`config.mk`:
```
export PLATFORM = ihp-sg13g2
export DESIGN_NAME = rs_select_wakeup
export DESIGN_NICKNAME = d
export VERILOG_FILES = /design/src/rtl/rs_select_wakeup.sv
export SDC_FILE = /design/constraint.sdc
export NUM_CORES = 2
export LEC_CHECK = 0
export BUFFER_PORTS_ARGS = -buffer_cell sg13g2_buf_2
export CAP_MARGIN = 0
export CORE_ASPECT_RATIO = 1.1
export CORE_MARGIN = 18
export CORE_UTILIZATION = 55
export DETAILED_ROUTE_END_ITERATION = 6
export GPL_ROUTABILITY_DRIVEN = 1
export PLACE_DENSITY = 0.85
export SYNTH_ARGS = -nofsm -noshare
export SYNTH_HDL_FRONTEND = slang
export SYNTH_SLANG_ARGS = --single-unit
```
`constraint.sdc`:
```
create_clock -name clock -period 9.8 [get_ports clock]
set_clock_uncertainty 0.05 [all_clocks]
set_input_delay 1.96 -clock clock [delete_from_list [all_inputs] [get_ports clock]]
set_output_delay 1.96 -clock clock [all_outputs]
set_load 0.01 [all_outputs]
```
`src/rtl/rs_select_wakeup.sv`:
```
// Reservation station: captures operands from the CDB ports and picks one ready instruction per cycle.
// Among the ready instructions, the one with the smallest ROB-relative age is chosen.
module rs_select_wakeup #(
    parameter int RS_DEPTH = 8,
    parameter int N_CDB    = 2,
    parameter int TAG_W    = 5,
    parameter int DATA_W   = 32,
    parameter int INST_W   = 32
) (
    input  logic                          clock,
    input  logic                          reset,
    input  logic                          squash,
    input  logic                          disp_valid,
    output logic                          disp_ready,
    input  logic [INST_W-1:0]             disp_inst,
    input  logic [TAG_W-1:0]              disp_rob_idx,
    input  logic                          disp_rs1_ready,
    input  logic                          disp_rs2_ready,
    input  logic [TAG_W-1:0]              disp_rs1_tag,
    input  logic [TAG_W-1:0]              disp_rs2_tag,
    input  logic [DATA_W-1:0]             disp_rs1_value,
    input  logic [DATA_W-1:0]             disp_rs2_value,
    input  logic [N_CDB-1:0]              cdb_valid,
    input  logic [N_CDB*TAG_W-1:0]        cdb_tag,
    input  logic [N_CDB*DATA_W-1:0]       cdb_value,
    input  logic [TAG_W-1:0]              rob_head_idx,
    output logic                          iss_valid,
    input  logic                          iss_ready,
    output logic [INST_W-1:0]             iss_inst,
    output logic [TAG_W-1:0]              iss_rob_idx,
    output logic [DATA_W-1:0]             iss_rs1_value,
    output logic [DATA_W-1:0]             iss_rs2_value,
    output logic [$clog2(RS_DEPTH+1)-1:0] free_count
);

    localparam int IDX_W = (RS_DEPTH > 1) ? $clog2(RS_DEPTH) : 1;
    localparam int CNT_W = $clog2(RS_DEPTH+1);

    logic [RS_DEPTH-1:0] busy;
    logic [INST_W-1:0]   entry_inst      [RS_DEPTH];
    logic [TAG_W-1:0]    entry_rob       [RS_DEPTH];
    logic                entry_rs1_ready [RS_DEPTH];
    logic [TAG_W-1:0]    entry_rs1_tag   [RS_DEPTH];
    logic [DATA_W-1:0]   entry_rs1_value [RS_DEPTH];
    logic                entry_rs2_ready [RS_DEPTH];
    logic [TAG_W-1:0]    entry_rs2_tag   [RS_DEPTH];
    logic [DATA_W-1:0]   entry_rs2_value [RS_DEPTH];

    logic                wake1_hit   [RS_DEPTH];
    logic [DATA_W-1:0]   wake1_value [RS_DEPTH];
    logic                wake2_hit   [RS_DEPTH];
    logic [DATA_W-1:0]   wake2_value [RS_DEPTH];
    logic [TAG_W-1:0]    entry_age   [RS_DEPTH];
    logic [RS_DEPTH-1:0] eligible;

    logic                byp1_hit;
    logic [DATA_W-1:0]   byp1_value;
    logic                byp2_hit;
    logic [DATA_W-1:0]   byp2_value;

    logic [CNT_W-1:0]    busy_count;
    logic [IDX_W-1:0]    alloc_idx;
    logic [IDX_W-1:0]    sel_idx;
    logic                sel_found;
    logic [TAG_W-1:0]    best_age;
    logic                issue_fire;
    logic                alloc_fire;

    always_comb begin
        busy_count = '0;
        for (int i = 0; i < RS_DEPTH; i++) begin
            busy_count = busy_count + CNT_W'(busy[i]);
        end
    end

    assign free_count = CNT_W'(RS_DEPTH) - busy_count;
    assign disp_ready = (free_count != '0);

    always_comb begin
        alloc_idx = '0;
        for (int i = RS_DEPTH-1; i >= 0; i--) begin
            if (!busy[i]) begin
                alloc_idx = IDX_W'(i);
            end
        end
    end

    // Scanning ports from high to low lets the lowest matching port win.
    always_comb begin
        byp1_hit   = 1'b0;
        byp1_value = '0;
        byp2_hit   = 1'b0;
        byp2_value = '0;
        for (int k = N_CDB-1; k >= 0; k--) begin
            if (cdb_valid[k] && (cdb_tag[k*TAG_W +: TAG_W] == disp_rs1_tag)) begin
                byp1_hit   = 1'b1;
                byp1_value = cdb_value[k*DATA_W +: DATA_W];
            end
            if (cdb_valid[k] && (cdb_tag[k*TAG_W +: TAG_W] == disp_rs2_tag)) begin
                byp2_hit   = 1'b1;
                byp2_value = cdb_value[k*DATA_W +: DATA_W];
            end
        end
    end

    always_comb begin
        for (int i = 0; i < RS_DEPTH; i++) begin
            wake1_hit[i]   = 1'b0;
            wake1_value[i] = '0;
            wake2_hit[i]   = 1'b0;
            wake2_value[i] = '0;
            for (int k = N_CDB-1; k >= 0; k--) begin
                if (cdb_valid[k] && (cdb_tag[k*TAG_W +: TAG_W] == entry_rs1_tag[i])) begin
                    wake1_hit[i]   = 1'b1;
                    wake1_value[i] = cdb_value[k*DATA_W +: DATA_W];
                end
                if (cdb_valid[k] && (cdb_tag[k*TAG_W +: TAG_W] == entry_rs2_tag[i])) begin
                    wake2_hit[i]   = 1'b1;
                    wake2_value[i] = cdb_value[k*DATA_W +: DATA_W];
                end
            end
        end
    end

    // Age wraps naturally in TAG_W bits, so entries just past a ROB wrap still count as young.
    always_comb begin
        for (int i = 0; i < RS_DEPTH; i++) begin
            entry_age[i] = entry_rob[i] - rob_head_idx;
            eligible[i]  = busy[i] & entry_rs1_ready[i] & entry_rs2_ready[i];
        end
    end

    always_comb begin
        sel_found = 1'b0;
        sel_idx   = '0;
        best_age  = '0;
        for (int i = 0; i < RS_DEPTH; i++) begin
            if (eligible[i] && (!sel_found || (entry_age[i] < best_age))) begin
                sel_found = 1'b1;
                sel_idx   = IDX_W'(i);
                best_age  = entry_age[i];
            end
        end
    end

    assign iss_valid     = sel_found;
    assign iss_inst      = entry_inst[sel_idx];
    assign iss_rob_idx   = entry_rob[sel_idx];
    assign iss_rs1_value = entry_rs1_value[sel_idx];
    assign iss_rs2_value = entry_rs2_value[sel_idx];

    assign issue_fire = sel_found && iss_ready;
    assign alloc_fire = disp_valid && disp_ready;

    // The allocated slot is never busy, so it cannot collide with a wakeup or the released entry.
    always_ff @(posedge clock) begin
        if (reset) begin
            busy <= '0;
            for (int i = 0; i < RS_DEPTH; i++) begin
                entry_inst[i]      <= '0;
                entry_rob[i]       <= '0;
                entry_rs1_ready[i] <= 1'b0;
                entry_rs1_tag[i]   <= '0;
                entry_rs1_value[i] <= '0;
                entry_rs2_ready[i] <= 1'b0;
                entry_rs2_tag[i]   <= '0;
                entry_rs2_value[i] <= '0;
            end
        end else if (squash) begin
            busy <= '0;
        end else begin
            for (int i = 0; i < RS_DEPTH; i++) begin
                if (busy[i] && !entry_rs1_ready[i] && wake1_hit[i]) begin
                    entry_rs1_ready[i] <= 1'b1;
                    entry_rs1_value[i] <= wake1_value[i];
                end
                if (busy[i] && !entry_rs2_ready[i] && wake2_hit[i]) begin
                    entry_rs2_ready[i] <= 1'b1;
                    entry_rs2_value[i] <= wake2_value[i];
                end
            end
            if (issue_fire) begin
                busy[sel_idx] <= 1'b0;
            end
            if (alloc_fire) begin
                busy[alloc_idx]            <= 1'b1;
                entry_inst[alloc_idx]      <= disp_inst;
                entry_rob[alloc_idx]       <= disp_rob_idx;
                entry_rs1_ready[alloc_idx] <= disp_rs1_ready | byp1_hit;
                entry_rs1_tag[alloc_idx]   <= disp_rs1_tag;
                entry_rs1_value[alloc_idx] <= disp_rs1_ready ? disp_rs1_value : byp1_value;
                entry_rs2_ready[alloc_idx] <= disp_rs2_ready | byp2_hit;
                entry_rs2_tag[alloc_idx]   <= disp_rs2_tag;
                entry_rs2_value[alloc_idx] <= disp_rs2_ready ? disp_rs2_value : byp2_value;
            end
        end
    end

endmodule

```
`ihp-sg13g2_excerpts/config.mk`:
```
# Some lines of ihp-sg13g2/config.mk
# The design's config.mk overrides what is set with ?=.
export DONT_USE_CELLS += \
sg13g2_lgcp_1 \
sg13g2_sighold \
sg13g2_slgcp_1 \
sg13g2_dfrbp_2
export MIN_ROUTING_LAYER    ?= Metal2
export MAX_ROUTING_LAYER    ?= Metal5
```
`ihp-sg13g2_excerpts/tech.lef`:
```
# Some lines of ihp-sg13g2/lef/sg13g2_tech.lef
LAYER Metal1
  TYPE ROUTING ;
  DIRECTION HORIZONTAL ;
  PITCH 0.42 ;
  WIDTH 0.16 ;
END Metal1
LAYER Metal2
  TYPE ROUTING ;
  DIRECTION VERTICAL ;
  PITCH 0.48 ;
  WIDTH 0.20 ;
END Metal2
LAYER Metal3
  TYPE ROUTING ;
  DIRECTION HORIZONTAL ;
  PITCH 0.42 ;
  WIDTH 0.20 ;
END Metal3
LAYER Metal4
  TYPE ROUTING ;
  DIRECTION VERTICAL ;
  PITCH 0.48 ;
  WIDTH 0.20 ;
END Metal4
LAYER Metal5
  TYPE ROUTING ;
  DIRECTION HORIZONTAL ;
  PITCH 0.42 ;
  WIDTH 0.20 ;
END Metal5
# Some lines of ihp-sg13g2/lef/sg13g2_stdcell.lef
SITE CoreSite
  CLASS CORE ;
  SIZE 0.48 BY 3.78 ;
END CoreSite
```
`ihp-sg13g2_excerpts/setRC.tcl`:
```
# Some lines of ihp-sg13g2/setRC.tcl
# kohm/um and pF/um, for estimates until the routed wires are extracted.
set_layer_rc -layer Metal2 -resistance 2.53519E-03 -capacitance 1.69121E-04
set_layer_rc -layer Metal3 -resistance 1.54329E-03 -capacitance 1.82832E-04
set_layer_rc -layer Metal4 -resistance 6.31424E-04 -capacitance 1.66454E-04
set_layer_rc -layer Metal5 -resistance 6.84051E-04 -capacitance 8.57431E-05
set_wire_rc -signal -resistance 2.07259E-03 -capacitance 1.73072E-04
set_wire_rc -clock -resistance 2.48603E-03 -capacitance 1.44812E-04
```
`ihp-sg13g2_excerpts/cells.lib`:
```
/* Parts of the Liberty data used for synthesis and timing (excerpt, values as in the source). It
   holds, for a selection of cell families, the type with the most total area after synthesis. Some
   cells of the worst setup path after synthesis are included. Delay tables are given for some arcs
   of that path, cut to the rows and columns near its slews and loads. Further tables are examples,
   with their first few index points only. Other cells, attributes and tables are omitted. */
/* ihp-sg13g2/lib/sg13g2_stdcell_typ_1p20V_25C.lib */
library (sg13g2_stdcell_typ_1p20V_25C) {
  delay_model : table_lookup;
  capacitive_load_unit (1,pf);
  leakage_power_unit : "1pW";
  time_unit : "1ns";
  voltage_unit : "1V";
  nom_temperature : 25;
  nom_voltage : 1.2;
  operating_conditions (sg13g2_stdcell_typ_1p20V_25C) {
    process : 1;
    temperature : 25;
    voltage : 1.2;
  }
  lu_table_template (TIMING_DELAY_7x7ds1) {
    variable_1 : input_net_transition;
    variable_2 : total_output_net_capacitance;
  }
  power_lut_template (passive_POWER_7x1ds1) {
    variable_1 : input_transition_time;
  }
  cell (sg13g2_a21oi_2) {
    area : 14.5152;
    pin (Y) {
      direction : "output";
      function : "!((A1*A2)+B1)";
      max_capacitance : 0.6;
      timing () {
        related_pin : "A2";
        timing_sense : negative_unate;
        timing_type : combinational;
        cell_rise (TIMING_DELAY_7x7ds1) {
          index_1 ("0.0966, 0.174");
          index_2 ("0.001, 0.0468");
          values ( \
            "0.0785486, 0.218856", \
            "0.0945351, 0.246691" \
          );
        }
      }
    }
    pin (A1) {
      direction : "input";
      capacitance : 0.00581304;
      rise_capacitance : 0.00575811;
      fall_capacitance : 0.00586796;
    }
    pin (A2) {
      direction : "input";
      capacitance : 0.00608028;
      rise_capacitance : 0.00617136;
      fall_capacitance : 0.0059892;
    }
    pin (B1) {
      direction : "input";
      capacitance : 0.00564011;
      rise_capacitance : 0.00578165;
      fall_capacitance : 0.00549856;
    }
  }
  cell (sg13g2_a22oi_1) {
    area : 10.8486;
    cell_leakage_power : 138.865;
    pin (Y) {
      direction : "output";
      function : "!((A1*A2)+(B1*B2))";
      max_capacitance : 0.3;
    }
    pin (A1) {
      direction : "input";
      capacitance : 0.00310361;
      rise_capacitance : 0.00308057;
      fall_capacitance : 0.00312665;
    }
    pin (A2) {
      direction : "input";
      capacitance : 0.00309569;
      rise_capacitance : 0.00314706;
      fall_capacitance : 0.00304433;
    }
    pin (B1) {
      direction : "input";
      capacitance : 0.00303787;
      rise_capacitance : 0.00317505;
      fall_capacitance : 0.0029007;
    }
    pin (B2) {
      direction : "input";
      capacitance : 0.00301539;
      rise_capacitance : 0.00307879;
      fall_capacitance : 0.002952;
    }
  }
  cell (sg13g2_and3_1) {
    area : 12.7008;
    pin (X) {
      direction : "output";
      function : "(A*B*C)";
      max_capacitance : 0.3;
      timing () {
        related_pin : "A";
        timing_sense : positive_unate;
        timing_type : combinational;
        cell_fall (TIMING_DELAY_7x7ds1) {
          index_1 ("0.0186, 0.0966");
          index_2 ("0.001, 0.0234");
          values ( \
            "0.0603311, 0.11736", \
            "0.0950463, 0.153547" \
          );
        }
      }
    }
    pin (A) {
      direction : "input";
      capacitance : 0.00253572;
      rise_capacitance : 0.0025286;
      fall_capacitance : 0.00254283;
    }
    pin (B) {
      direction : "input";
      capacitance : 0.00251441;
      rise_capacitance : 0.00255653;
      fall_capacitance : 0.00247229;
    }
    pin (C) {
      direction : "input";
      capacitance : 0.00252248;
      rise_capacitance : 0.00257661;
      fall_capacitance : 0.00246835;
    }
  }
  cell (sg13g2_buf_1) {
    area : 7.2576;
    cell_leakage_power : 110.317;
    pin (X) {
      direction : "output";
      function : "A";
      max_capacitance : 0.3;
    }
    pin (A) {
      direction : "input";
      capacitance : 0.00226339;
      rise_capacitance : 0.00229273;
      fall_capacitance : 0.00223405;
    }
  }
  cell (sg13g2_buf_16) {
    area : 45.36;
    pin (X) {
      direction : "output";
      function : "A";
      max_capacitance : 4.8;
      timing () {
        related_pin : "A";
        timing_sense : positive_unate;
        timing_type : combinational;
        cell_rise (TIMING_DELAY_7x7ds1) {
          index_1 ("0.0186, 0.0966");
          index_2 ("0.001, 0.3744, 0.624");
          values ( \
            "0.0559696, 0.129942, 0.174003", \
            "0.09361, 0.168776, 0.212744" \
          );
        }
      }
    }
    pin (A) {
      direction : "input";
      capacitance : 0.0170499;
      rise_capacitance : 0.0173358;
      fall_capacitance : 0.016764;
    }
  }
  cell (sg13g2_dfrbpq_1) {
    area : 48.9888;
    cell_leakage_power : 510.516;
    pin (Q) {
      direction : "output";
      function : "IQ";
      max_capacitance : 0.3;
    }
    pin (CLK) {
      direction : "input";
      capacitance : 0.00276968;
      rise_capacitance : 0.00296935;
      fall_capacitance : 0.00253673;
      internal_power () {
        rise_power (passive_POWER_7x1ds1) {
          index_1 ("0.0186, 0.0966");
          values ( \
            "0.0110468, 0.0106605" \
          );
        }
      }
    }
    pin (D) {
      direction : "input";
      capacitance : 0.00141962;
      rise_capacitance : 0.00140953;
      fall_capacitance : 0.00142972;
    }
    pin (RESET_B) {
      direction : "input";
      capacitance : 0.00508666;
      rise_capacitance : 0.00509659;
      fall_capacitance : 0.00507838;
    }
    ff (IQ,IQN) {
      clear : "RESET_B'";
      clocked_on : "CLK";
      next_state : "D";
    }
  }
  cell (sg13g2_mux2_1) {
    area : 18.144;
    cell_leakage_power : 246.339;
    pin (X) {
      direction : "output";
      function : "(!S*A0)+(S*A1)";
      max_capacitance : 0.3;
    }
    pin (A0) {
      direction : "input";
      capacitance : 0.00278055;
      rise_capacitance : 0.00282301;
      fall_capacitance : 0.00273808;
    }
    pin (A1) {
      direction : "input";
      capacitance : 0.00288461;
      rise_capacitance : 0.0029269;
      fall_capacitance : 0.00284232;
    }
    pin (S) {
      direction : "input";
      capacitance : 0.00505031;
      rise_capacitance : 0.00509659;
      fall_capacitance : 0.00500403;
    }
  }
  cell (sg13g2_nand2_1) {
    area : 7.2576;
    cell_leakage_power : 81.2456;
    pin (Y) {
      direction : "output";
      function : "!(A*B)";
      max_capacitance : 0.3;
    }
    pin (A) {
      direction : "input";
      capacitance : 0.00288593;
      rise_capacitance : 0.00292764;
      fall_capacitance : 0.00284422;
    }
    pin (B) {
      direction : "input";
      capacitance : 0.00297812;
      rise_capacitance : 0.00309603;
      fall_capacitance : 0.0028602;
    }
  }
  cell (sg13g2_nand4_1) {
    area : 10.8864;
    pin (Y) {
      direction : "output";
      function : "!(A*B*C*D)";
      max_capacitance : 0.3;
      timing () {
        related_pin : "A";
        timing_sense : negative_unate;
        timing_type : combinational;
        cell_fall (TIMING_DELAY_7x7ds1) {
          index_1 ("0.0186, 0.0966");
          index_2 ("0.001, 0.0234");
          values ( \
            "0.0571422, 0.23621", \
            "0.0832838, 0.269501" \
          );
        }
      }
    }
    pin (A) {
      direction : "input";
      capacitance : 0.00287103;
      rise_capacitance : 0.00290247;
      fall_capacitance : 0.00283958;
    }
    pin (B) {
      direction : "input";
      capacitance : 0.00301034;
      rise_capacitance : 0.00310698;
      fall_capacitance : 0.00291369;
    }
    pin (C) {
      direction : "input";
      capacitance : 0.00302907;
      rise_capacitance : 0.00313842;
      fall_capacitance : 0.00291972;
    }
    pin (D) {
      direction : "input";
      capacitance : 0.00299934;
      rise_capacitance : 0.00312127;
      fall_capacitance : 0.00287742;
    }
  }
  cell (sg13g2_nor2b_2) {
    area : 12.7008;
    pin (Y) {
      direction : "output";
      function : "!(A+!B_N)";
      max_capacitance : 0.6;
      timing () {
        related_pin : "B_N";
        timing_sense : positive_unate;
        timing_type : combinational;
        cell_rise (TIMING_DELAY_7x7ds1) {
          index_1 ("0.0186, 0.0966");
          index_2 ("0.001, 0.0468, 0.078");
          values ( \
            "0.0785573, 0.213982, 0.30378", \
            "0.116584, 0.252127, 0.34221" \
          );
        }
      }
    }
    pin (A) {
      direction : "input";
      capacitance : 0.00567165;
      rise_capacitance : 0.00582798;
      fall_capacitance : 0.00551533;
    }
    pin (B_N) {
      direction : "input";
      capacitance : 0.00268047;
      rise_capacitance : 0.00272502;
      fall_capacitance : 0.00263592;
    }
  }
  cell (sg13g2_o21ai_1) {
    area : 9.072;
    pin (Y) {
      direction : "output";
      function : "!((A1+A2)*B1)";
      max_capacitance : 0.3;
      timing () {
        related_pin : "A2";
        timing_sense : negative_unate;
        timing_type : combinational;
        cell_rise (TIMING_DELAY_7x7ds1) {
          index_1 ("0.0186, 0.0966");
          index_2 ("0.001, 0.0234, 0.039");
          values ( \
            "0.0584838, 0.216364, 0.323736", \
            "0.0878974, 0.251992, 0.359716" \
          );
        }
      }
    }
    pin (A1) {
      direction : "input";
      capacitance : 0.00337155;
      rise_capacitance : 0.00346418;
      fall_capacitance : 0.00327892;
    }
    pin (A2) {
      direction : "input";
      capacitance : 0.0033406;
      rise_capacitance : 0.00352754;
      fall_capacitance : 0.00315366;
    }
    pin (B1) {
      direction : "input";
      capacitance : 0.00320963;
      rise_capacitance : 0.00329962;
      fall_capacitance : 0.00311964;
    }
  }
  cell (sg13g2_or2_1) {
    area : 9.072;
    pin (X) {
      direction : "output";
      function : "(A+B)";
      max_capacitance : 0.3;
      timing () {
        related_pin : "A";
        timing_sense : positive_unate;
        timing_type : combinational;
        cell_fall (TIMING_DELAY_7x7ds1) {
          index_1 ("0.0186, 0.0966");
          index_2 ("0.001, 0.0234");
          values ( \
            "0.0927283, 0.157376", \
            "0.122088, 0.187558" \
          );
        }
      }
    }
    pin (A) {
      direction : "input";
      capacitance : 0.00246875;
      rise_capacitance : 0.0024593;
      fall_capacitance : 0.00247819;
    }
    pin (B) {
      direction : "input";
      capacitance : 0.00229712;
      rise_capacitance : 0.00234896;
      fall_capacitance : 0.00224527;
    }
  }
}
```
# After elaboration in Yosys (flattened, before gate mapping)

Memories as Yosys holds them, arrays and structs flattened.
Cells that the tools add are included.

Logic and storage cells: 466
Register bits after elaboration: 8
Bits in read-only memories: 0
Memories: 8
Bits in writable memories: 904
Input bits: 199
Output and inout port bits: 107
Bits in latches: 0

Memories:

| name            | depth | bits a word | read ports | clocked after Yosys merged registers in | wr ports | RTL line | source |
|---|---|---|---|---|---|---|---|
| entry_inst      | 8     | 32          | 1          | 0                                       | 8        | 40       | `logic [INST_W-1:0] entry_inst [RS_DEPTH];` |
| entry_rs1_value | 8     | 32          | 1          | 0                                       | 9        | 44       | `logic [DATA_W-1:0] entry_rs1_value [RS_DEPTH];` |
| entry_rs2_value | 8     | 32          | 1          | 0                                       | 9        | 47       | `logic [DATA_W-1:0] entry_rs2_value [RS_DEPTH];` |
| entry_rob       | 8     | 5           | 9          | 0                                       | 8        | 41       | `logic [TAG_W-1:0] entry_rob [RS_DEPTH];` |
| entry_rs1_tag   | 8     | 5           | 8          | 0                                       | 8        | 43       | `logic [TAG_W-1:0] entry_rs1_tag [RS_DEPTH];` |
| entry_rs2_tag   | 8     | 5           | 8          | 0                                       | 8        | 46       | `logic [TAG_W-1:0] entry_rs2_tag [RS_DEPTH];` |
| +2 memories     | --    | --          | --         | --                                      | --       | --       |  |

Equal/unequal tests: 36
Shift operators: 0
Add/subtract/negate cells: 16
Multipliers: 0
Bitwise gates (word level): 53
Reductions and logical operators: 115
Muxes and demuxes: 226
Div/mod/pow operators: 0
Order comparisons: 11

Operators by type and width:

| kind                                                               | number |
|---|---|
| 2-to-1 mux 32 bit                                                  | 55 |
| equality test 5 bit                                                | 36 |
| 2-to-1 mux 1 bit                                                   | 137 |
| logical AND 1 bit                                                  | 79 |
| 2-to-1 mux 3 bit                                                   | 18 |
| 2-to-1 mux 5 bit                                                   | 10 |
| subtractor 5 bit                                                   | 8 |
| less-than comparator 5 bit                                         | 7 |
| OR 1 bit                                                           | 34 |
| 2-to-1 mux 8 bit                                                   | 4 |
| OR reduction 32 bit                                                | 1 |
| zero test 1 bit                                                    | 23 |
| adder 4 x 1 -> 4 bit                                               | 4 |
| AND 1 bit                                                          | 16 |
| OR reduction 5 bit                                                 | 3 |
| AND 8 bit                                                          | 1 |
| less-than comparator 3 x 4 -> 1 bit (second input constant)        | 2 |
| inverter 8 bit                                                     | 1 |
| OR 8 bit                                                           | 1 |
| logical OR 1 bit                                                   | 7 |
| demux 1 bit (select 3 bit)                                         | 2 |
| greater-or-equal comparator 3 x 1 -> 1 bit (second input constant) | 2 |
| adder 3 x 1 -> 4 bit                                               | 1 |
| nonzero test 4 bit                                                 | 1 |
| other kinds (4)                                                    | 4 |

# Logic depth before layout (Yosys ltp)

An unclocked memory read counts as a cell.

Depth after elaboration: 43
Depth in mapped cells: 42
Depth with buffers taken out: 24

# Worst setup path before layout

Ideal clock, no wire load.

Path type: input to output
Start point: input rob_head_idx[0]
End point: output iss_rob_idx[0]
Slack: 1.536 ns
Required time: 7.790 ns
Path buffers: 17
Stages on the path: 41
Arrival: 6.254 ns
Cells stage by stage: buf_8 nor2b_2 a221oi_1 buf_2 o21ai_1 buf_4 a21o_1 buf_4 nand4_1 buf_2 and3_1 buf_4 a21o_1 buf_4 mux2_1 buf_4 nand4_1 buf_4 [... 5 more ...] a221oi_1 buf_4 nand2b_1 buf_8 a21o_2 nand4_1 a21oi_2 buf_8 mux2_2 a221oi_1 a221oi_1 a21o_1 o21ai_1 buf_4 buf_8 buf_16 mux2_1 or2_1

Longest elaborated chain between the ends: 31
Elaborated cells between the ends (all ways): 56
Those cells by class: add/sub: 8; order compare: 7; mux: 20; reduce/logical: 20; memory: 1

RTL lines:

| item                                                          | RTL line | source |
|---|---|---|
| start, declared                                               | 26       | `input logic [TAG_W-1:0] rob_head_idx,` |
| subtractor 5 bit                                              | 128      | `entry_age[i] = entry_rob[i] - rob_head_idx;` |
| 2-to-1 mux 5 bit                                              | 138      | `if (eligible[i] && (!sel_found \|\| (entry_age[i] < best_age))) begin` |
| less-than comparator 5 bit                                    | 138      |  |
| logical OR 1 bit                                              | 138      |  |
| logical AND 1 bit                                             | 138      |  |
| 2-to-1 mux 5 bit or 2-to-1 mux 1 bit (tied branches)          | 138      |  |
| less-than comparator 5 bit or zero test 1 bit (tied branches) | 138      |  |
| logical OR 1 bit                                              | 138      |  |
| [... 15 more ...]                                             | --       |  |
| logical OR 1 bit                                              | 138      |  |
| logical AND 1 bit                                             | 138      |  |
| 2-to-1 mux 5 bit or 2-to-1 mux 1 bit (tied branches)          | 138      |  |
| less-than comparator 5 bit or zero test 1 bit (tied branches) | 138      |  |
| logical OR 1 bit                                              | 138      |  |
| logical AND 1 bit                                             | 138      |  |
| 2-to-1 mux 3 bit (*)                                          | 138      |  |
| memory read (8 x 5 bit) (*)                                   | --       |  |
| end, declared                                                 | 30       | `output logic [TAG_W-1:0] iss_rob_idx,` |

Mark *: on every way between the ends. The rest lies on a longest branch, timed or not.

# Worst setup path after layout

Start point: input rob_head_idx[0]
End point: output iss_rs2_value[26]

Longest elaborated chain between the ends: 31
Elaborated cells between the ends (all ways): 56
Those cells by class: add/sub: 8; order compare: 7; mux: 20; reduce/logical: 20; memory: 1

RTL lines:

| item                                                          | RTL line | source |
|---|---|---|
| subtractor 5 bit                                              | 128      |  |
| 2-to-1 mux 5 bit                                              | 138      |  |
| less-than comparator 5 bit                                    | 138      |  |
| logical OR 1 bit                                              | 138      |  |
| logical AND 1 bit                                             | 138      |  |
| 2-to-1 mux 5 bit or 2-to-1 mux 1 bit (tied branches)          | 138      |  |
| less-than comparator 5 bit or zero test 1 bit (tied branches) | 138      |  |
| logical OR 1 bit                                              | 138      |  |
| [... 15 more ...]                                             | --       |  |
| logical OR 1 bit                                              | 138      |  |
| logical AND 1 bit                                             | 138      |  |
| 2-to-1 mux 5 bit or 2-to-1 mux 1 bit (tied branches)          | 138      |  |
| less-than comparator 5 bit or zero test 1 bit (tied branches) | 138      |  |
| logical OR 1 bit                                              | 138      |  |
| logical AND 1 bit                                             | 138      |  |
| 2-to-1 mux 3 bit (*)                                          | 138      |  |
| memory read (8 x 32 bit) (*)                                  | --       |  |
| end, declared                                                 | 32       | `output logic [DATA_W-1:0] iss_rs2_value,` |

Marks and branches as above.

# Cells and area after synthesis, for the excerpt's cell types

Instances and area:

| library cell                  | number | area (um^2) |
|---|---|---|
| dfrbpq_1                      | 912    | 44677.8 |
| mux2_1                        | 774    | 14043.5 |
| nand2_1                       | 1692   | 12279.9 |
| buf_1                         | 836    | 6067.4 |
| a22oi_1                       | 506    | 5489.4 |
| o21ai_1                       | 535    | 4853.5 |
| nand4_1                       | 106    | 1154.0 |
| or2_1                         | 94     | 852.8 |
| and3_1                        | 32     | 406.4 |
| buf_16                        | 6      | 272.2 |
| a21oi_2                       | 4      | 58.1 |
| nor2b_2                       | 3      | 38.1 |
| types not in the excerpt (27) | 1906   | 20314.0 |
| total                         | 7406   | 110506.9 |

# Slew, load and delay along the worst setup path after synthesis

Ideal clock, no wire load.

Path type: input to output
Arrival at the input port: 1.9600 ns

Arcs:

| library cell      | arc      | transitions  | input transition (ns) | load (pF) | cell delay (ns) |
|---|---|---|---|---|---|
| buf_8             | A to X   | rise to rise | 0.0000                | 0.0113    | 0.0508 |
| nor2b_2           | B_N to Y | rise to rise | 0.0184                | 0.0146    | 0.1188 |
| a221oi_1          | B2 to Y  | rise to fall | 0.0797                | 0.0026    | 0.0805 |
| buf_2             | A to X   | fall to fall | 0.0663                | 0.0111    | 0.0970 |
| o21ai_1           | A2 to Y  | fall to rise | 0.0318                | 0.0039    | 0.0838 |
| buf_4             | A to X   | rise to rise | 0.0779                | 0.0194    | 0.1178 |
| a21o_1            | A1 to X  | rise to rise | 0.0388                | 0.0039    | 0.0991 |
| buf_4             | A to X   | rise to rise | 0.0326                | 0.0138    | 0.0889 |
| nand4_1           | A to Y   | rise to fall | 0.0319                | 0.0026    | 0.0743 |
| buf_2             | A to X   | fall to fall | 0.0699                | 0.0102    | 0.0974 |
| and3_1            | A to X   | fall to fall | 0.0306                | 0.0036    | 0.0722 |
| buf_4             | A to X   | fall to fall | 0.0254                | 0.0086    | 0.0709 |
| [... 17 more ...] | --       | --           | --                    | --        | -- |
| a21oi_2           | A2 to Y  | fall to rise | 0.1412                | 0.0189    | 0.1453 |
| buf_8             | A to X   | rise to rise | 0.1123                | 0.0319    | 0.1110 |
| mux2_2            | S to X   | rise to fall | 0.0334                | 0.0087    | 0.1795 |
| a221oi_1          | A1 to Y  | fall to rise | 0.0458                | 0.0029    | 0.1339 |
| a221oi_1          | B1 to Y  | rise to fall | 0.1066                | 0.0056    | 0.1021 |
| a21o_1            | A2 to X  | fall to fall | 0.0876                | 0.0032    | 0.1345 |
| o21ai_1           | A2 to Y  | fall to rise | 0.0285                | 0.0039    | 0.0825 |
| buf_4             | A to X   | rise to rise | 0.0780                | 0.0290    | 0.1258 |
| buf_8             | A to X   | rise to rise | 0.0477                | 0.0599    | 0.0931 |
| buf_16            | A to X   | rise to rise | 0.0439                | 0.0510    | 0.0781 |
| mux2_1            | S to X   | rise to fall | 0.0277                | 0.0025    | 0.1468 |
| or2_1             | A to X   | fall to fall | 0.0353                | 0.0100    | 0.1250 |

Arrival: 6.2536 ns
Required time: 7.7900 ns
Slack: 1.5364 ns

==> report_table.html <==
<table>
<tr><th>Metric</th><th>Value</th></tr>
<tr><th colspan="2">Synth</th></tr>
<tr><td>Number of distinct library cells after synthesis</td><td>39</td></tr>
<tr><td>Post-synthesis instance total</td><td>7406</td></tr>
<tr><td>Avg Cell Area, Syn</td><td>14.9 sq um</td></tr>
<tr><td>Sequential-to-total area share from yosys stat</td><td>between 40% and 50%</td></tr>
<tr><td>Post-synthesis register bit count</td><td>about 900</td></tr>
<tr><td>Dominant register cell in the synthesized netlist</td><td>dfrbpq_1</td></tr>
<tr><td>Yosys warning total</td><td>1</td></tr>
<tr><td>Synth top area cells</td><td>dfrbpq_1 (40%), mux2_1 (13%), nand2_1 (11%)</td></tr>
<tr><td>Post-Syn Area</td><td>0.111 sq mm</td></tr>
<tr><td>Largest area contributor in the synthesized netlist</td><td>dfrbpq_1</td></tr>
<tr><td>Yosys top cell area share</td><td>between 40% and 50%</td></tr>
<tr><th colspan="2">Critical path</th></tr>
<tr><td>Largest stage delay on the critical path</td><td>about 0.29 ns</td></tr>
<tr><td>Critical path fanouts, max</td><td>8</td></tr>
<tr><td>Type of the setup path with the least slack</td><td>primary input to output port</td></tr>
<tr><td>Launch point of the worst reg-to-reg path</td><td>entry_rob[1][0]$_SDFFCE_PN0P_</td></tr>
<tr><td>Worst setup slack for register-to-register paths</td><td>slightly above 4 ns</td></tr>
<tr><td>Depth of the worst register-to-register path</td><td>31</td></tr>
<tr><td>Worst EP arrival</td><td>about 7.6 ns</td></tr>
<tr><td>Critical path launch point</td><td>rob_head_idx[0]</td></tr>
<tr><td>Critical path capture point</td><td>iss_rs2_value[26]</td></tr>
<tr><td>Critical path launch point type</td><td>primary input</td></tr>
<tr><td>Worst-path cell with the longest stage delay</td><td>o21ai_1</td></tr>
<tr><td>Sort of element at the end of the critical path</td><td>output port</td></tr>
<tr><td>Critical path data required time</td><td>~8 ns</td></tr>
<tr><td>Worst reg2reg path endpoint</td><td>busy[2]$_SDFF_PP0_</td></tr>
<tr><th colspan="2">Die</th></tr>
<tr><td>Width of the die</td><td>between 400 and 500 microns</td></tr>
<tr><td>Die Outline Area</td><td>around 0.23 sq mm</td></tr>
<tr><td>Number of cell rows</td><td>approximately 120</td></tr>
<tr><td>Total core area</td><td>about 0.20 sq mm</td></tr>
<tr><td>I/O pin cnt</td><td>about 300</td></tr>
<tr><td>Tap cell count</td><td>0</td></tr>
<tr><td>Effective utilization at floorplan</td><td>a little under three fifths</td></tr>
<tr><td>Height of the die</td><td>506 microns</td></tr>
<tr><th colspan="2">Drt</th></tr>
<tr><td>First-pass iteration count of the detailed router</td><td>5</td></tr>
<tr><td>Vias/cell</td><td>6.91</td></tr>
<tr><td>DRC violation count after routing</td><td>0</td></tr>
<tr><td>Remaining antenna violation count</td><td>0</td></tr>
<tr><td>Routed WL</td><td>about 290000 microns</td></tr>
<tr><td>Routed via count</td><td>slightly above 60000</td></tr>
<tr><td>Initial detailed-routing violation count</td><td>a little under 6000</td></tr>
<tr><td>Average wire per standard cell</td><td>between 30 and 40 microns</td></tr>
<tr><th colspan="2">Clock network</th></tr>
<tr><td># hold bufs at CTS</td><td>0</td></tr>
<tr><td>Sink count of the clock tree</td><td>approximately 910</td></tr>
<tr><td>TritonCTS clock tree</td><td>done</td></tr>
<tr><td>Worst-skew pair later-pin latency</td><td>between 0.4 and 0.5 ns</td></tr>
<tr><td>Clock slew seen by the registers of the worst setup and hold paths</td><td>around 0.020 ns</td></tr>
<tr><td>Number of H-tree levels</td><td>5</td></tr>
<tr><td>Total clock buffers created by CTS</td><td>163</td></tr>
<tr><td>Number of buffers on the longest clock path</td><td>4</td></tr>
<tr><td>CTS Root Buffer Type</td><td>buf_16</td></tr>
<tr><th colspan="2">GRT</th></tr>
<tr><td>Number of antenna violations at the first check in global routing</td><td>1</td></tr>
<tr><td>Pin count of the biggest net entering global routing</td><td>17</td></tr>
<tr><td>Total routing usage reported by global routing</td><td>about 16%</td></tr>
<tr><td>Total gr overflow</td><td>0</td></tr>
<tr><td>Global-route wire length before repair</td><td>between 400000 and 500000 microns</td></tr>
<tr><td>Via count of the first global-routing pass</td><td>approximately 57000</td></tr>
<tr><th colspan="2">Place</th></tr>
<tr><td>RePlAce Congestion</td><td>roughly 0.56</td></tr>
<tr><td>Count of input and output buffers</td><td>about 300</td></tr>
<tr><td>Placed cell area</td><td>about 0.12 sq mm</td></tr>
<tr><td>DP Wirelength</td><td>between 200000 and 250000 microns</td></tr>
<tr><th colspan="2">Timing</th></tr>
<tr><td>Slew at the pin with the worst max-slew slack</td><td>1.03 ns</td></tr>
<tr><td>Max Slew Vio Count</td><td>0</td></tr>
<tr><td>Final-report setup violation count</td><td>0</td></tr>
<tr><td>Relative slew margins</td><td>roughly three fifths</td></tr>
<tr><td>Minimum period implied by the final worst setup slack</td><td>around 9.6 ns</td></tr>
<tr><td>Maximum clock frequency</td><td>104 MHz</td></tr>
<tr><td>Final cycle utilization of the critical path</td><td>98.1%</td></tr>
<tr><td>Final hold viol count</td><td>0</td></tr>
<tr><td>Number of max-fanout violations in the final report</td><td>1</td></tr>
<tr><th colspan="2">Finish</th></tr>
<tr><td>Proportion of layout cells with a drive suffix above 1</td><td>under 10%</td></tr>
<tr><td>Final Core Density</td><td>between 60% and 70%</td></tr>
<tr><td>Final #Nets</td><td>9000</td></tr>
<tr><td>Reg area</td><td>between 0.04 and 0.05 sq mm</td></tr>
<tr><td>Number of fillers in the final layout</td><td>slightly below 10000</td></tr>
<tr><td>Ant. Diodes</td><td>0</td></tr>
<tr><td>Combined area of the multi-input logic cells</td><td>approximately 0.056 sq mm</td></tr>
<tr><td>Finished layout cell area</td><td>0.127 sq mm</td></tr>
<tr><td>Synth-to-Final Area Change</td><td>14.8%</td></tr>
<tr><th colspan="2">Pwr</th></tr>
<tr><td>Power dissipated by switching net loads</td><td>1.71 mW</td></tr>
<tr><td>Clock power frac</td><td>between 40% and 50%</td></tr>
<tr><td>Combinational Power Share</td><td>about 6.5%</td></tr>
<tr><td>Post-route total power</td><td>9.67 mW</td></tr>
<tr><td>Part of the power in registers</td><td>a little over half</td></tr>
<tr><td>Fraction of power spent switching nets</td><td>around 18%</td></tr>
<tr><td>Power density over the cells</td><td>~76 mW/mm^2</td></tr>
<tr><td>Leakage</td><td>~5400 nW</td></tr>
<tr><td>Internal power contribution</td><td>about 8.0 mW</td></tr>
<tr><td>IR drop worst, VDD</td><td>between 3 and 4 mV</td></tr>
<tr><th colspan="2">Outcome</th></tr>
<tr><td>Violations in the final reports</td><td>fanout limit</td></tr>
<tr><td>Status</td><td>finished with violations</td></tr>
<tr><th colspan="2">Run</th></tr>
<tr><td>Number of maximum-capacitance violations</td><td>0</td></tr>
<tr><th colspan="2">Worst hold path</th></tr>
<tr><td>Hold Path Class</td><td>flop to flop</td></tr>
</table>
[critical path, delay by kind of cell]
kind	cells	cell delay [ns]
buffers and inverters	10	1.50
AND/OR/NAND/NOR	7	1.17
multiplexers	2	0.41
AO/OA/AOI/OAI	15	2.56
[kinds of logic after synthesis]
| group | share of synthesized area (%) |
|---|---|
| other cells | 0.00657 |
| compound gates | 16.6 |
| simple gates | 18.3 |
| buf+inv | 8.61 |
| flops | 40.4 |
| xor+xnor | 3.35 |
| mux | 12.7 |
[cells in the final DEF, fill, tap and decap left out, types with 11 or more instances in the layout]
| cell type | count |
|---|---|
| buf_16 | 177 |
| nand2b_1 | 58 |
| xor2_1 | 167 |
| dfrbpq_1 | 912 |
| a22oi_1 | 506 |
| or2_1 | 94 |
| nor2_1 | 83 |
| tiehi | 912 |
| a21oi_1 | 479 |
| and4_1 | 14 |
| mux2_1 | 774 |
| a21o_1 | 79 |
| nand2_1 | 1692 |
| and3_1 | 32 |
| nor3_1 | 66 |
| nand4_1 | 106 |
| buf_2 | 337 |
| buf_1 | 963 |
| nand3_1 | 149 |
| nor2b_1 | 104 |
| xnor2_1 | 88 |
| nand3b_1 | 11 |
| a221oi_1 | 176 |
| nor4_1 | 44 |
| inv_1 | 179 |
| o21ai_1 | 535 |
| and2_1 | 26 |
[through the flow]
| stage | hold WS (ns) | std cells | setup TNS, ns | setup slack, ns |
|---|---|---|---|---|
| after floorplan | 0.216 | 8317 | 0 | 1.54 |
| after global placement | 0.225 | 8621 | 0 | 0.396 |
| after detailed placement | 0.228 | 8621 | 0 | 0.149 |
| after CTS | 0.235 | 8798 | 0 | 0.129 |
| after global routing | 0.242 | 8813 | -1.40 | -0.0689 |
| final | 0.236 | 8813 | 0 | 0.190 |
[per-layer routing]
metal	up-vias	wire length (microns)	track usage (%)
Metal2	28000	136000	38.6
Metal1	28100	-	-
Metal3	4628	120000	23.1
Metal5	-	1370	0.0819
Metal4	149	38000	2.55
[area by class of cell]
type | count | share of cell area (%)
clock buffers | 177 | 6.33
inverters | 180 | 0.774
multi-input cells | 5322 | 44.4
flip-flops and latches | 912 | 35.2
tie cells | 912 | 5.22
repair buffers | 1310 | 8.07
[Yosys cell counts (88+ instances only)]
library cell  count
a21oi_1         479
a221oi_1        176
a22oi_1         506
buf_1           836
dfrbpq_1        912
inv_1           179
mux2_1          774
nand2_1        1692
nand3_1         149
nand4_1         106
nor2b_1         104
o21ai_1         535
or2_1            94
xnor2_1          88
xor2_1          167
[state kept, by name, summed over array words and instances (netlist names)]
register,count
entry_inst,256
entry_rs2_ready,8
entry_rs1_tag,40
entry_rs1_value,256
entry_rs1_ready,8
entry_rob,40
busy,8
entry_rs2_value,256
entry_rs2_tag,40
[timing repair]
action | CTS | global route
resized for setup | 0 | 9
setup buffers | 0 | 15
endpoints found under the setup margin | 0 | 101
[worst min path at each step]
| stage | from | to | slack (ns) | depth (start not counted) |
|---|---|---|---|---|
| 6_report | entry_rs1_value[2][31]$_DFFE_PP_ | entry_rs1_value[2][31]$_DFFE_PP_ | 0.24 | 2 |
| 5_1_grt | entry_rs1_value[2][17]$_DFFE_PP_ | entry_rs1_value[2][17]$_DFFE_PP_ | 0.24 | 2 |
| 4_1_cts | entry_rs1_value[5][26]$_DFFE_PP_ | entry_rs1_value[5][26]$_DFFE_PP_ | 0.24 | 2 |
| 3_5_place_dp | entry_rs1_value[5][26]$_DFFE_PP_ | entry_rs1_value[5][26]$_DFFE_PP_ | 0.23 | 2 |
| 3_3_place_gp | entry_rs2_value[1][15]$_DFFE_PP_ | entry_rs2_value[1][15]$_DFFE_PP_ | 0.22 | 2 |
| 2_1_floorplan | entry_rs1_value[0][0]$_DFFE_PP_ | entry_rs1_value[0][0]$_DFFE_PP_ | 0.22 | 2 |
[power by group through the flow]
stage,Clock [mW],Combinational [mW],Sequential [mW]
final,3.90,0.632,5.14
after global routing,4.02,0.682,5.14
after CTS,3.88,0.606,5.14
after detailed placement,0,0.600,5.18
after global placement,0,0.580,5.18
after floorplan,0,0.420,5.17
No activity file was read; power rests on OpenSTA's default activity.
